<file path="config.mk">
export PLATFORM = asap7
export DESIGN_NAME = uart_tx_serializer_flat
export DESIGN_NICKNAME = d
export VERILOG_FILES = /design/src/rtl/uart_pkg.sv /design/src/rtl/uart_tx_serializer_if.sv /design/src/rtl/uart_baud_tick.sv /design/src/rtl/uart_tx_serializer.sv /design/src/flat_wrapper.sv
export SDC_FILE = /design/constraint.sdc
export NUM_CORES = 1
export LEC_CHECK = 0
export BUFFER_PORTS_ARGS = -buffer_cell BUFx4_ASAP7_75t_R
export CAP_MARGIN = 20
export CORE_MARGIN = 1
export CORE_UTILIZATION = 55
export CORNER = TC
export CTS_BUF_LIST = BUFx2_ASAP7_75t_R BUFx4_ASAP7_75t_R BUFx8_ASAP7_75t_R
export DETAILED_ROUTE_END_ITERATION = 12
export PLACE_DENSITY = 0.79
export SLEW_MARGIN = 20
export SYNTH_ARGS = -nofsm -noshare
export SYNTH_HDL_FRONTEND = slang
export SYNTH_HIERARCHICAL = 1
export SYNTH_MINIMUM_KEEP_SIZE = 0
export SYNTH_SLANG_ARGS = --single-unit
export TNS_END_PERCENT = 20
</file>
<file path="constraint.sdc">
# times in ps, capacitances in fF
create_clock -name clk -period 305 [get_ports clk]
set_input_delay 45.75 -clock clk [delete_from_list [all_inputs] [get_ports clk]]
set_output_delay 45.75 -clock clk [all_outputs]
set_load 5 [all_outputs]
</file>
<file path="src/rtl/uart_pkg.sv">
`default_nettype none
// ============================================================================
// Module  : uart_pkg
// Brief   : Shared types and constants for the UART transmit serializer.
// Revision: 1.0
// ============================================================================
package uart_pkg;

    typedef enum logic [2:0] {
        IDLE   = 3'd0,
        START  = 3'd1,
        DATA   = 3'd2,
        PARITY = 3'd3,
        STOP   = 3'd4
    } uart_state_t;

    localparam int unsigned DEF_CLK_FREQ = 100_000_000;
    localparam int unsigned DEF_BAUD     = 115_200;
    localparam logic        LINE_IDLE    = 1'b1;

endpackage
`default_nettype wire

</file>
<file path="src/rtl/uart_tx_serializer_if.sv">
`default_nettype none
// ============================================================================
// Module  : uart_tx_serializer_if
// Brief   : Byte handshake between the print formatter and the serializer.
// Revision: 1.0
// ============================================================================
interface uart_tx_serializer_if;

    logic [7:0] d_tx;
    logic       vld_tx;
    logic       rdy_tx;

    modport master (output d_tx, output vld_tx, input  rdy_tx);
    modport slave  (input  d_tx, input  vld_tx, output rdy_tx);

endinterface
`default_nettype wire

</file>
<file path="src/rtl/uart_baud_tick.sv">
`default_nettype none
// ============================================================================
// Module  : uart_baud_tick
// Brief   : DIV-cycle bit timer; o_tick marks the last cycle of a bit period.
// Revision: 1.0
// ============================================================================
module uart_baud_tick #(
    parameter int unsigned DIV = 16
) (
    input  wire  clk,
    input  wire  rstn,
    input  wire  i_restart,
    output logic o_tick
);

    localparam int unsigned           c_cnt_w = $clog2(DIV);
    localparam logic [c_cnt_w-1:0]    c_last  = c_cnt_w'(DIV - 1);

    logic [c_cnt_w-1:0] r_cnt;

    always_ff @(posedge clk or negedge rstn) begin
        if (!rstn) begin
            r_cnt <= '0;
        end else if (i_restart || o_tick) begin
            r_cnt <= '0;
        end else begin
            r_cnt <= r_cnt + c_cnt_w'(1);
        end
    end

    assign o_tick = (r_cnt == c_last);

endmodule
`default_nettype wire

</file>
<file path="src/rtl/uart_tx_serializer.sv">
`default_nettype none
// ============================================================================
// Module  : uart_tx_serializer
// Brief   : 8N1 UART transmitter with a one-byte holding buffer.
//           Define UART_TX_PARITY_EN to insert an even-parity bit (8E1).
// Revision: 1.0
// ============================================================================
module uart_tx_serializer
    import uart_pkg::*;
#(
    parameter int unsigned CLK_FREQ = DEF_CLK_FREQ,
    parameter int unsigned BAUD     = DEF_BAUD
) (
    input  wire                        clk,
    input  wire                        rstn,
    uart_tx_serializer_if.slave        tx_if,
    output logic                       txd,
    output logic                       busy
);

    localparam int unsigned DIV = CLK_FREQ / BAUD;

    uart_state_t r_state, w_state_next;
    logic [7:0]  r_shift, w_shift_next;
    logic [2:0]  r_bit_cnt, w_bit_next;
    logic [7:0]  r_hold;
    logic        r_hold_full, w_hold_full_next;
    logic        r_rdy;
    logic        r_txd, w_txd_next;
    logic        w_tick, w_load, w_accept;
`ifdef UART_TX_PARITY_EN
    logic        r_parity, w_parity_next;
`endif

    // Timer is held at zero while idle so START always gets a full bit period
    uart_baud_tick #(.DIV(DIV)) u_baud_tick (
        .clk       (clk),
        .rstn      (rstn),
        .i_restart (r_state == IDLE),
        .o_tick    (w_tick)
    );

    always_comb begin
        w_accept         = tx_if.vld_tx && r_rdy;
        w_load           = r_hold_full && ((r_state == IDLE) || ((r_state == STOP) && w_tick));
        w_hold_full_next = w_accept ? 1'b1 : (w_load ? 1'b0 : r_hold_full);
        w_state_next     = r_state;
        w_shift_next     = r_shift;
        w_bit_next       = r_bit_cnt;
`ifdef UART_TX_PARITY_EN
        w_parity_next    = r_parity;
`endif
        if (w_load) begin
            w_shift_next  = r_hold;
            w_bit_next    = 3'd0;
`ifdef UART_TX_PARITY_EN
            w_parity_next = ^r_hold;
`endif
        end

        case (r_state)
            IDLE:  if (w_load) w_state_next = START;
            START: if (w_tick) w_state_next = DATA;
            DATA: begin
                if (w_tick) begin
                    if (r_bit_cnt == 3'd7) begin
`ifdef UART_TX_PARITY_EN
                        w_state_next = PARITY;
`else
                        w_state_next = STOP;
`endif
                    end else begin
                        w_shift_next = {1'b0, r_shift[7:1]};
                        w_bit_next   = r_bit_cnt + 3'd1;
                    end
                end
            end
`ifdef UART_TX_PARITY_EN
            PARITY: if (w_tick) w_state_next = STOP;
`endif
            STOP:  if (w_tick) w_state_next = w_load ? START : IDLE;
            default: w_state_next = IDLE;
        endcase

        // Line level is computed from the next state so the pin changes on the transition edge
        case (w_state_next)
            START:   w_txd_next = 1'b0;
            DATA:    w_txd_next = w_shift_next[0];
`ifdef UART_TX_PARITY_EN
            PARITY:  w_txd_next = w_parity_next;
`endif
            default: w_txd_next = LINE_IDLE;
        endcase
    end

    always_ff @(posedge clk or negedge rstn) begin
        if (!rstn) begin
            r_state     <= IDLE;
            r_shift     <= '0;
            r_bit_cnt   <= '0;
            r_hold      <= '0;
            r_hold_full <= 1'b0;
            r_rdy       <= 1'b1;
            r_txd       <= LINE_IDLE;
`ifdef UART_TX_PARITY_EN
            r_parity    <= 1'b0;
`endif
        end else begin
            r_state     <= w_state_next;
            r_shift     <= w_shift_next;
            r_bit_cnt   <= w_bit_next;
            r_hold_full <= w_hold_full_next;
            r_rdy       <= !w_hold_full_next;
            r_txd       <= w_txd_next;
`ifdef UART_TX_PARITY_EN
            r_parity    <= w_parity_next;
`endif
            if (w_accept) begin
                r_hold <= tx_if.d_tx;
            end
        end
    end

    assign tx_if.rdy_tx = r_rdy;
    assign txd          = r_txd;
    assign busy         = (r_state != IDLE) || r_hold_full;

endmodule
`default_nettype wire

</file>
<file path="src/flat_wrapper.sv">
// flat-port wrapper written by rule: the top's interface ports become plain ports
module uart_tx_serializer_flat import uart_pkg::*;
#(
    parameter int unsigned CLK_FREQ = DEF_CLK_FREQ,
    parameter int unsigned BAUD     = DEF_BAUD
)
  (clk, rstn, txd, busy, tx_if_d_tx, tx_if_vld_tx, tx_if_rdy_tx);
  uart_tx_serializer_if tx_if_i ();
  input  wire clk;
  input  wire rstn;
  output logic txd;
  output logic busy;
  input wire logic [$bits(tx_if_i.d_tx)-1:0] tx_if_d_tx;
  input wire logic [$bits(tx_if_i.vld_tx)-1:0] tx_if_vld_tx;
  output wire logic [$bits(tx_if_i.rdy_tx)-1:0] tx_if_rdy_tx;
  assign tx_if_i.d_tx = tx_if_d_tx;
  assign tx_if_i.vld_tx = tx_if_vld_tx;
  assign tx_if_rdy_tx = tx_if_i.rdy_tx;
  uart_tx_serializer #(.CLK_FREQ(CLK_FREQ), .BAUD(BAUD)) u_core (.clk(clk), .rstn(rstn), .tx_if(tx_if_i), .txd(txd), .busy(busy));
endmodule
</file>
[Word-level counts from Yosys, hierarchy flattened]
Index checks and enable logic that the tools add are counted.
Storage, ports and cells
  bits in registers: 35
  output and inout port bits: 3
  logic and storage cells: 45
Cells by class
  mux-type cells: 19
  $add $sub $neg: 2
  reductions and logical operators: 9
  equal/unequal tests: 7
Operators with widths (number)
  $mux 8: 4
  $mux 3: 9
  $pmux 3 s4: 1
  $add 10x1->10 const B: 1
  $eq 10x10->1 const B: 1
  $mux 10: 1
  $eq 3x1->1 const B: 2
  $eq 3x2->1 const B: 2
  $eq 3x3->1 const B: 2
  $add 3x1->3 const B: 1
  $logic_and 1x1->1: 3
  $logic_not 3->1: 1
  $logic_or 1x1->1: 3
  $mux 1: 3
  $reduce_bool 3->1: 1
  $pmux 1 s2: 1
  $logic_not 1->1: 1

[Depth between registers and ports, before layout]
Gate-level depths: netlist of run 1.
  depth in word-level cells: 9
  mapped depth: 9

[Modules after synthesis]
Netlist of run 1, hierarchy kept.
By module, submodules not included
  uart_tx_serializer: times used 1, area each 17.963 um^2, cells an instance 114
  uart_baud_tick: times used 1, area each 7.130 um^2, cells an instance 47

[Worst setup path before layout of run 1]
Ideal clock, no wire load.
  path type: flip-flop to flip-flop
  from: reg u_core.u_baud_tick.r_cnt[0]
  to: reg u_core.r_shift[1]
  stages on the path, launching flop included: 10
  clock period less this slack: 308.5 ps
  path slack: -3.5 ps
  setup time: 8.7 ps
  data required time: 296.3 ps
  data arrival time: 299.8 ps
  cell sequence: DFFASRHQNx1 OR4x1 OR3x1 NOR2x1 BUFx6f OA211x2 BUFx6f AND2x4 NOR2x2 AO221x1
Between the ends
  longest elaborated chain between the ends: 8
RTL lines
  start: declaration: line uart_baud_tick.sv:19  | logic [c_cnt_w-1:0] r_cnt;
  start signal: assignment: line uart_baud_tick.sv:27  | r_cnt <= r_cnt + c_cnt_w'(1);
  $eq 10x10->1 *: line uart_baud_tick.sv:31  | assign o_tick = (r_cnt == c_last);
  named net u_core.w_tick: line uart_tx_serializer.sv:30  | logic w_tick, w_load, w_accept;
  $logic_and 1x1->1: line uart_tx_serializer.sv:45  | w_load = r_hold_full && ((r_state == IDLE) || ((r_state == STOP) && w_tick));
  $logic_or 1x1->1: line uart_tx_serializer.sv:45
  $logic_and 1x1->1: line uart_tx_serializer.sv:45
  $mux 8: line uart_tx_serializer.sv:53  | if (w_load) begin
  $mux 8: line uart_tx_serializer.sv:66  | if (r_bit_cnt == 3'd7) begin
  $mux 8: line uart_tx_serializer.sv:65  | if (w_tick) begin
  $mux 8 *: line uart_tx_serializer.sv:61  | case (r_state)
  end signal: assignment: line uart_tx_serializer.sv:110  | r_shift <= w_shift_next;
  end: declaration: line uart_tx_serializer.sv:24  | logic [7:0] r_shift, w_shift_next;
The timed path passes the listed nets; every way through them passes the cells marked *.
A chain may end at the register's enable or synchronous reset.

[Final worst setup path of run 1]
  from: reg u_core.u_baud_tick.r_cnt[6]
  to: reg u_core.r_shift[5]
The elaborated chain is that of the path after synthesis.

==> impl_results.md, run 1 <==
* Synth area leader: DFFASRHQNx1
* Worst skew pair latency at 53 ps
* Seq/Total Area, Yosys at 52.9%
* RSZ-0062 raised after global routing: no
* Avg Cell Area, Syn at 0.156 sq um
* Die X-Extent at 8.75 microns
* Num CTS Buffers at 5
* FF+latch count, synth at 35
* Worst hold start: tx_if_d_tx[1]
* Worst Tran Pin Value at 87.8 ps
* Pre-CTS setup slack at 5.27 ps
* Via density at 6.06
* Startpoint Class: flip-flop
* Slowest cell delay on critical path at 67 ps
* Top layer in use: M5
* Post-synthesis xor/xnor area fraction at 1.28%
* Final worst path period need at 297 ps
* Crit Path Max Fanout at 7
* Post-synthesis simple-gate area fraction at 24.6%
* Critical Path End Type: flip-flop
* Crit path DAT at 345 ps
* Vias in the first global route at 1,549
* Total Wirelength at 395 microns
* Antenna-violating nets left at 0
* Filler cells at 220
* Via count at 1,625
* M4 wire length at 36 microns
* Multi-input logic area at 10.1 sq um
* HP Class: input pin to flip-flop
* Share of layout cells above drive strength 1 at 25.0%
* Top cell by count, worst path: NOR2x2
* Drt drc at 0
* Synth cell types at 33
* Clock Skew at 4.91 ps
* Kind of critical path: flip-flop to flip-flop
* IO Count at 14
* Die H at 8.75 microns
* Post-layout util at 69.8%
* WL M3 at 213 microns
* Worst reg2reg startpoint: u_core/u_baud_tick/r_cnt[6]
* Hold WS at 16.0 ps
* Placed wire-length estimate at 300 microns
* DRC violation total after the first TritonRoute iteration at 53
* Achievable Freq at 3.36 GHz
* Adder-Cell Fraction of Synth Area at 0%
* Final setup fails at 0
* Hold Vio Cnt, Final at 0
* Gr ovfl total at 0
* Placer Congestion at 0.543
* Worst IR drop on VDD at 0.00205 V
* DR WL/cell at 1.47 microns
* Nets at 230
* Post-synth ARST share at 100%
* Yosys top cell area share at 52.9%
* CTS tree: done
* Largest net degree at the start of global routing at 36
* Clock Tree Buf Depth at 2
* Worst path cell trace: OR4x1 -> OR3x1 -> NOR2x2 -> OA211x2 -> AND2x4 -> NOR2x2 -> AO221x1
* Period utilization at 97.5%
* CTS Root Cell: BUFx2
* First-pass GRT wire length at 680 microns
* Clk pwr share at 32.2%
* Flop pwr share at 53.9%
* Initial Util at 57.8%
* CP max stage cell: DFFASRHQNx1
* Number of max-cap violations at 0
* Worst slew margin at 72.6%
* Core ar. at 43.4 sq um
* NetSw at 71.6 uW
* Synthesized netlist cell count at 161
* Status: completed
* Die footprint at 76.6 sq um
* Total GRT Usage at 6.90%
* Yosys warns at 34
* Main combinational cell family by area after synthesis: simple AND/OR/NAND/NOR gates
* Count leader, synth: DFFASRHQNx1
* FF/Latch Area at 13.3 sq um
* Largest cells by area after synthesis: DFFASRHQNx1, NOR2x1, INVx1
* Pint at 162 uW
* Switching share of power at 30.7%
* Synthesis-to-layout area growth at 20.6%
* Top cells by count, synth: DFFASRHQNx1, INVx1, NOR2x1
* Logic pwr share at 13.9%
* Setup crit start: u_core/u_baud_tick/r_cnt[6]
* Mapped cell area at 25.1 sq um
* Pwr Density at 7720 nW/um^2
* Clock transition at path regs at 33 ps
* Req. time, crit path at 353 ps
* Num Clock Sinks at 35
* Dominant synthesized flop cell: DFFASRHQNx1
* N_diodes at 0
* Post-route setup slack at 7.54 ps
* Pins over their slew limit at 0
* M2 Routed Length at 136 microns
* Port bufs at 13
* Static Leak at 22.5 nW
* FP Rows at 24
* Drt pass-1 iters at 3
* Post-synthesis compound-gate area fraction at 14.3%
* H-tree depth at 2
==> cells by family (layout without fill, tap and decap cells) <==
kind of cell	after synthesis	in the layout
buffers and inverters	29	55
xor gates and xnor gates	2	2
and+or+nand+nor	63	63
AOI/OAI and AO/OA	30	30
other	2	35
DFF	35	35
==> per-stage QoR <==
step | setup TNS, ps | cell area (sq um) | cells | total power [mW]
floorplan | -2.12 | 26.5 | 194 | 0.152
global placement | 0 | 29.4 | 258 | 0.161
detailed placement | 0 | 29.4 | 258 | 0.161
CTS | 0 | 30.0 | 266 | 0.234
global route | 0 | 30.3 | 268 | 0.241
finish | 0 | 30.3 | 268 | 0.234
==> cells in the final DEF (no fill, tap or decap), types with 3 or more instances in the layout <==
cell type    count
OR4x1            3
AND3x1          10
OR3x1            7
NOR2x1          15
INVx1           22
AO21x1           8
NAND2x1         10
INVx2            3
BUFx3            9
AO32x1           3
BUFx4           13
AND2x2           5
AO221x1          6
OAI21x1          4
TIEHIx1         35
BUFx2            6
DFFASRHQNx1     35
==> registers in the layout, summed over array words and instances (netlist names) <==
| name | cells |
|---|---|
| u_core/u_baud_tick/r_cnt | 10 |
| u_core/r_hold | 8 |
| u_core/r_shift | 8 |
| u_core/r_bit_cnt | 3 |
| u_core/r_state | 3 |
| u_core/r_hold_full | 1 |
| u_core/tx_if.rdy_tx | 1 |
| u_core/txd | 1 |
==> power by group through the flow <==
stage               Combinational, mW  Sequential (mW)  Clock, mW
floorplan                      0.0238            0.128          0
global placement               0.0310            0.130          0
detailed placement             0.0319            0.129          0
CTS                            0.0321            0.126     0.0761
global route                   0.0344            0.127     0.0800
finish                         0.0325            0.126     0.0752
==> path summary, 6_finish.rpt <==
| check | slack, ps | depth (start not counted) | endpoint |
|---|---|---|---|
| setup / recovery | 8 | 7 | u_core/r_shift[5] |
| hold / removal | 16 | 2 | u_core/r_hold[1] |
| setup reg to reg | 8 | 7 | u_core/r_shift[5] |
| hold reg to reg | 64 | 1 | u_core/r_shift[7] |
| max in group asynchronous | 236 | 2 | u_core/tx_if.rdy_tx |
| min in group asynchronous | 18 | 2 | u_core/u_baud_tick/r_cnt[3] |
==> critical path, delay by kind of cell (launching register included) <==
family / cells / cell delay, ps
AOI/OAI and AO/OA: 2 / 78
and+or+nand+nor: 5 / 145
DFF: 1 / 67
==> repair_timing <==
item / CTS / global route
endpoints found under the hold margin: 0 / 3
resized for setup: 0 / 1
endpoints found under the setup margin: 0 / 9
setup buffers: 0 / 1
hold buffers: 0 / 1
==> per-layer routing <==
metal	GRT usage, %	vias up
M5	2.08	0
M2	14.0	908
M1	-	621
M7	0	-
M6	0	0
M3	14.7	85
M4	2.79	11
==> area by class of cell <==
| class | instances | area share [%] |
|---|---|---|
| inverters | 24 | 3.56 |
| multi-input cells | 95 | 33.5 |
| tie cells | 35 | 5.06 |
| repair buffers | 23 | 7.23 |
| well taps | 48 | 4.62 |
| clock inverters | 2 | 0.434 |
| clock buffers | 6 | 1.78 |
| flip-flops and latches | 35 | 43.8 |
(Power assumes the default switching activity.)
==> run 2: changes to the inputs <==
--- a/config.mk
+++ b/config.mk
@@ -5,10 +5,11 @@
 export SDC_FILE = /design/constraint.sdc
 export NUM_CORES = 1
 export LEC_CHECK = 0
+export ABC_AREA = 1
 export BUFFER_PORTS_ARGS = -buffer_cell BUFx4_ASAP7_75t_R
 export CAP_MARGIN = 20
 export CORE_MARGIN = 1
-export CORE_UTILIZATION = 55
+export CORE_UTILIZATION = 56
 export CORNER = TC
 export CTS_BUF_LIST = BUFx2_ASAP7_75t_R BUFx4_ASAP7_75t_R BUFx8_ASAP7_75t_R
 export DETAILED_ROUTE_END_ITERATION = 12
==> run 2 against run 1 <==
- final area rose by 13%
- clock-buffer cell count is 2 higher
- critical path type unchanged
- maximum frequency is 0.28% higher
- clock power increased by 12%
- sequential cell count unchanged
- via count up 5.0%
- largest cell class unchanged
- utilization is 0.79 points lower
- first-iteration DRC count down 72%
- sequential share of layout area is 5.1 points lower
- highest routed layer unchanged
- register-to-register slack barely moved
- critical endpoint is now u_core/r_shift[7]
==> impl_results.md, run 2 <==
* Status: completed (unchanged)
* Total Wirelength at 400 microns (was 395 microns)
* Clock Tree Buf Depth at 2 (unchanged)
* # hold bufs at CTS at 0 (unchanged)
* Vias in the first global route at 1,638 (was 1,549)
* CP max stage cell: DFFASRHQNx1 (unchanged)
* Setup TNS at 0 ps (unchanged)
* Placed Area at 33.1 sq um (was 29.4 sq um)
* Synth area leader: DFFASRHQNx1 (unchanged)
* Most frequent cells in the layout: INVx1, DFFASRHQNx1, TIEHIx1 (was DFFASRHQNx1, TIEHIx1, INVx1)
* DR WL/cell at 1.30 microns (was 1.47 microns)
* Hold WS at 1.35 ps (was 16.0 ps)
* H-tree depth at 2 (unchanged)
* Final worst path period need at 297 ps (about the same)
* Largest cells by area after synthesis: DFFASRHQNx1, INVx1, NAND2x1 (was DFFASRHQNx1, NOR2x1, INVx1)
* Placed wire-length estimate at 318 microns (was 300 microns)
* Seq/Total Area, Yosys at 46.9% (was 52.9%)
* Post-route setup slack at 8.36 ps (was 7.54 ps)
* Final setup fails at 0 (unchanged)
* Antenna-violating nets left at 0 (unchanged)
* Dominant synthesized flop cell: DFFASRHQNx1 (unchanged)
* Critical Path End Type: flip-flop (unchanged)
* Synth cell types at 27 (was 33)
* Period utilization at 97.3% (was 97.5%)
* IO Count at 14 (unchanged)
* Yosys top cell area share at 46.9% (was 52.9%)
* Most common cell after layout, fill and taps aside: INVx1
* Core ar. at 49.7 sq um (was 43.4 sq um)
* Kind of critical path: flip-flop to flip-flop (unchanged)
* Achievable Freq at 3.37 GHz (was 3.36 GHz)
* Static Leak at 24.4 nW (was 22.5 nW)
* Initial Util at 56.9% (was 57.8%)
* Total GRT Usage at 6.64% (was 6.90%)
* CTS tree: done (unchanged)
* Synthesized netlist cell count at 191 (was 161)
* Hold Vio Cnt, Final at 0 (unchanged)
* Pins over their slew limit at 0 (unchanged)
* Slowest cell delay on critical path at 76 ps (was 67 ps)
* HP Class: input pin to async pin (was input pin to flip-flop)
* DRC violation total after the first TritonRoute iteration at 15 (was 53)
* RSZ-0062 raised after global routing: no (unchanged)
* Gr ovfl total at 0 (unchanged)
* Largest reg by FF count: u_core/u_baud_tick/r_cnt (unchanged)
* Drt pass-1 iters at 2 (was 3)
* Post-synth ARST share at 100% (unchanged)
* Die X-Extent at 9.11 microns (was 8.75 microns)
* Port bufs at 13 (unchanged)
* Worst Tran Pin Value at 98.5 ps (was 87.8 ps)
* Worst slew margin at 69.2% (was 72.6%)
* Count leader, synth: INVx1 (was DFFASRHQNx1)
* Placer Congestion at 0.545 (was 0.543)
* Clock transition at path regs at 32 ps (was 33 ps)
* Yosys warns at 34 (unchanged)
* Largest regs: u_core/u_baud_tick/r_cnt x10, u_core/r_hold x8, u_core/r_shift x8 (unchanged)
* Req. time, crit path at 340 ps (was 353 ps)
* Via density at 5.54 (was 6.06)
* FP Rows at 26 (was 24)
* Die H at 9.11 microns (was 8.75 microns)
* Die footprint at 82.9 sq um (was 76.6 sq um)
* Worst IR drop on VDD at 0.00316 V (was 0.00205 V)
* Clock Skew at 4.47 ps (was 4.91 ps)
* Pwr Density at 14,100 nW/um^2 (was 7720 nW/um^2)
* Mapped cell area at 28.3 sq um (was 25.1 sq um)
* Nets at 266 (was 230)
* Share of layout cells above drive strength 1 at 26.6% (was 25.0%)
* N_diodes at 0 (unchanged)
* Top cell by count, worst path: NOR2x2 (unchanged)
* Number of max-cap violations at 0 (unchanged)
* Top cells by count, synth: INVx1, DFFASRHQNx1, NAND2x1 (was DFFASRHQNx1, INVx1, NOR2x1)
* Num CTS Buffers at 5 (unchanged)
* FF+latch count, synth at 35 (unchanged)
* Worst skew pair latency at 51 ps (was 53 ps)
* CTS Root Cell: BUFx2 (unchanged)
* Via count at 1,707 (was 1,625)
* Avg Cell Area, Syn at 0.148 sq um (was 0.156 sq um)
* Worst path cell trace: NOR2x2 -> NAND3x2 -> NOR2x1 -> BUFx3 -> NAND2x2 -> NOR2x2 -> BUFx4f -> AOI21x1 -> OA21x2 (was OR4x1 -> OR3x1 -> NOR2x2 -> OA211x2 -> AND2x4 -> NOR2x2 -> AO221x1)
* Max reg flops at 10 (unchanged)
* Pre-CTS setup slack at 7.16 ps (was 5.27 ps)
* Crit Path Max Fanout at 8 (was 7)
* Num Clock Sinks at 35 (unchanged)
* First-pass GRT wire length at 681 microns (was 680 microns)
* Synthesis-to-layout area growth at 21.1% (was 20.6%)
* Final Cell Area at 34.2 sq um (was 30.3 sq um)
* Drt drc at 0 (unchanged)
* Crit path DAT at 331 ps (was 345 ps)
* Largest net degree at the start of global routing at 36 (unchanged)
* Startpoint Class: flip-flop (unchanged)
-- run 2: critical path, delay by kind of cell (launching register included) --
kind | cells | cell delay [ps]
flops | 1 | 76
simple gates | 5 | 106
compound gates | 2 | 39
buf+inv | 2 | 57
-- run 2: through the flow --
| stage | cells | power, mW | utilization (%) |
|---|---|---|---|
| finish | 308 | 0.482 | 69.0 |
| global placement | 296 | 0.396 | 66.6 |
| floorplan | 224 | 0.365 | - |
| CTS | 304 | 0.482 | 68.2 |
| global route | 308 | 0.500 | 69.0 |
| detailed placement | 296 | 0.399 | 66.6 |
-- run 2: layer usage --
layer | GRT usage (%) | vias to the layer above | routed length, microns
M7 | 0 | - | 0
M6 | 0 | 0 | 0
M5 | 1.29 | 0 | 3
M4 | 2.52 | 6 | 24
M3 | 14.6 | 57 | 217
M2 | 13.8 | 955 | 154
M1 | - | 689 | -
-- run 2: kinds of logic (layout without fill, tap and decap cells) --
group	count (synthesis)	count (layout)	share of synthesized area, %
simple gates	72	72	28.1
flops	35	35	46.9
xor+xnor	4	4	2.27
other cells	2	35	0.309
compound gates	38	38	15.1
buf+inv	40	72	7.27
-- run 2: where the power goes --
group          internal, mW  leakage (nW)  switching [mW]  total, mW
Sequential            0.172          5.61          0.0267      0.199
Combinational        0.0886          17.9           0.110      0.199
Clock                0.0417         0.887          0.0428     0.0846
Total                 0.303          24.4           0.180      0.482
-- run 2: area by class of cell --
cell class	instances	area (sq um)
Fill cell	268	15.4
Sequential cell	35	13.3
Multi-Input combinational cell	114	12.9
Timing Repair Buffer	27	2.58
Inverter	37	1.65
Tie cell	35	1.53
Tap cell	52	1.52
Clock buffer	8	0.787
-- run 2: path summary, 6_finish.rpt --
path | endpoint | start | cells past startpoint | slack [ps]
min in group clk | u_core/r_hold[7] | tx_if_d_tx[7] | 2 | 19
worst min register to register | u_core/r_bit_cnt[2] | u_core/r_bit_cnt[2] | 1 | 57
max in group asynchronous | u_core/tx_if.rdy_tx | rstn | 1 | 248
worst min-delay path | u_core/u_baud_tick/r_cnt[4] | rstn | 1 | 1
worst max register to register | u_core/r_shift[7] | u_core/u_baud_tick/r_cnt[5] | 9 | 8
worst max-delay path | u_core/r_shift[7] | u_core/u_baud_tick/r_cnt[5] | 9 | 8
-- run 2: timing repair --
item,CTS,global route
gates resized for setup,0,1
setup buffers,0,4
endpoints found under the setup margin,0,1
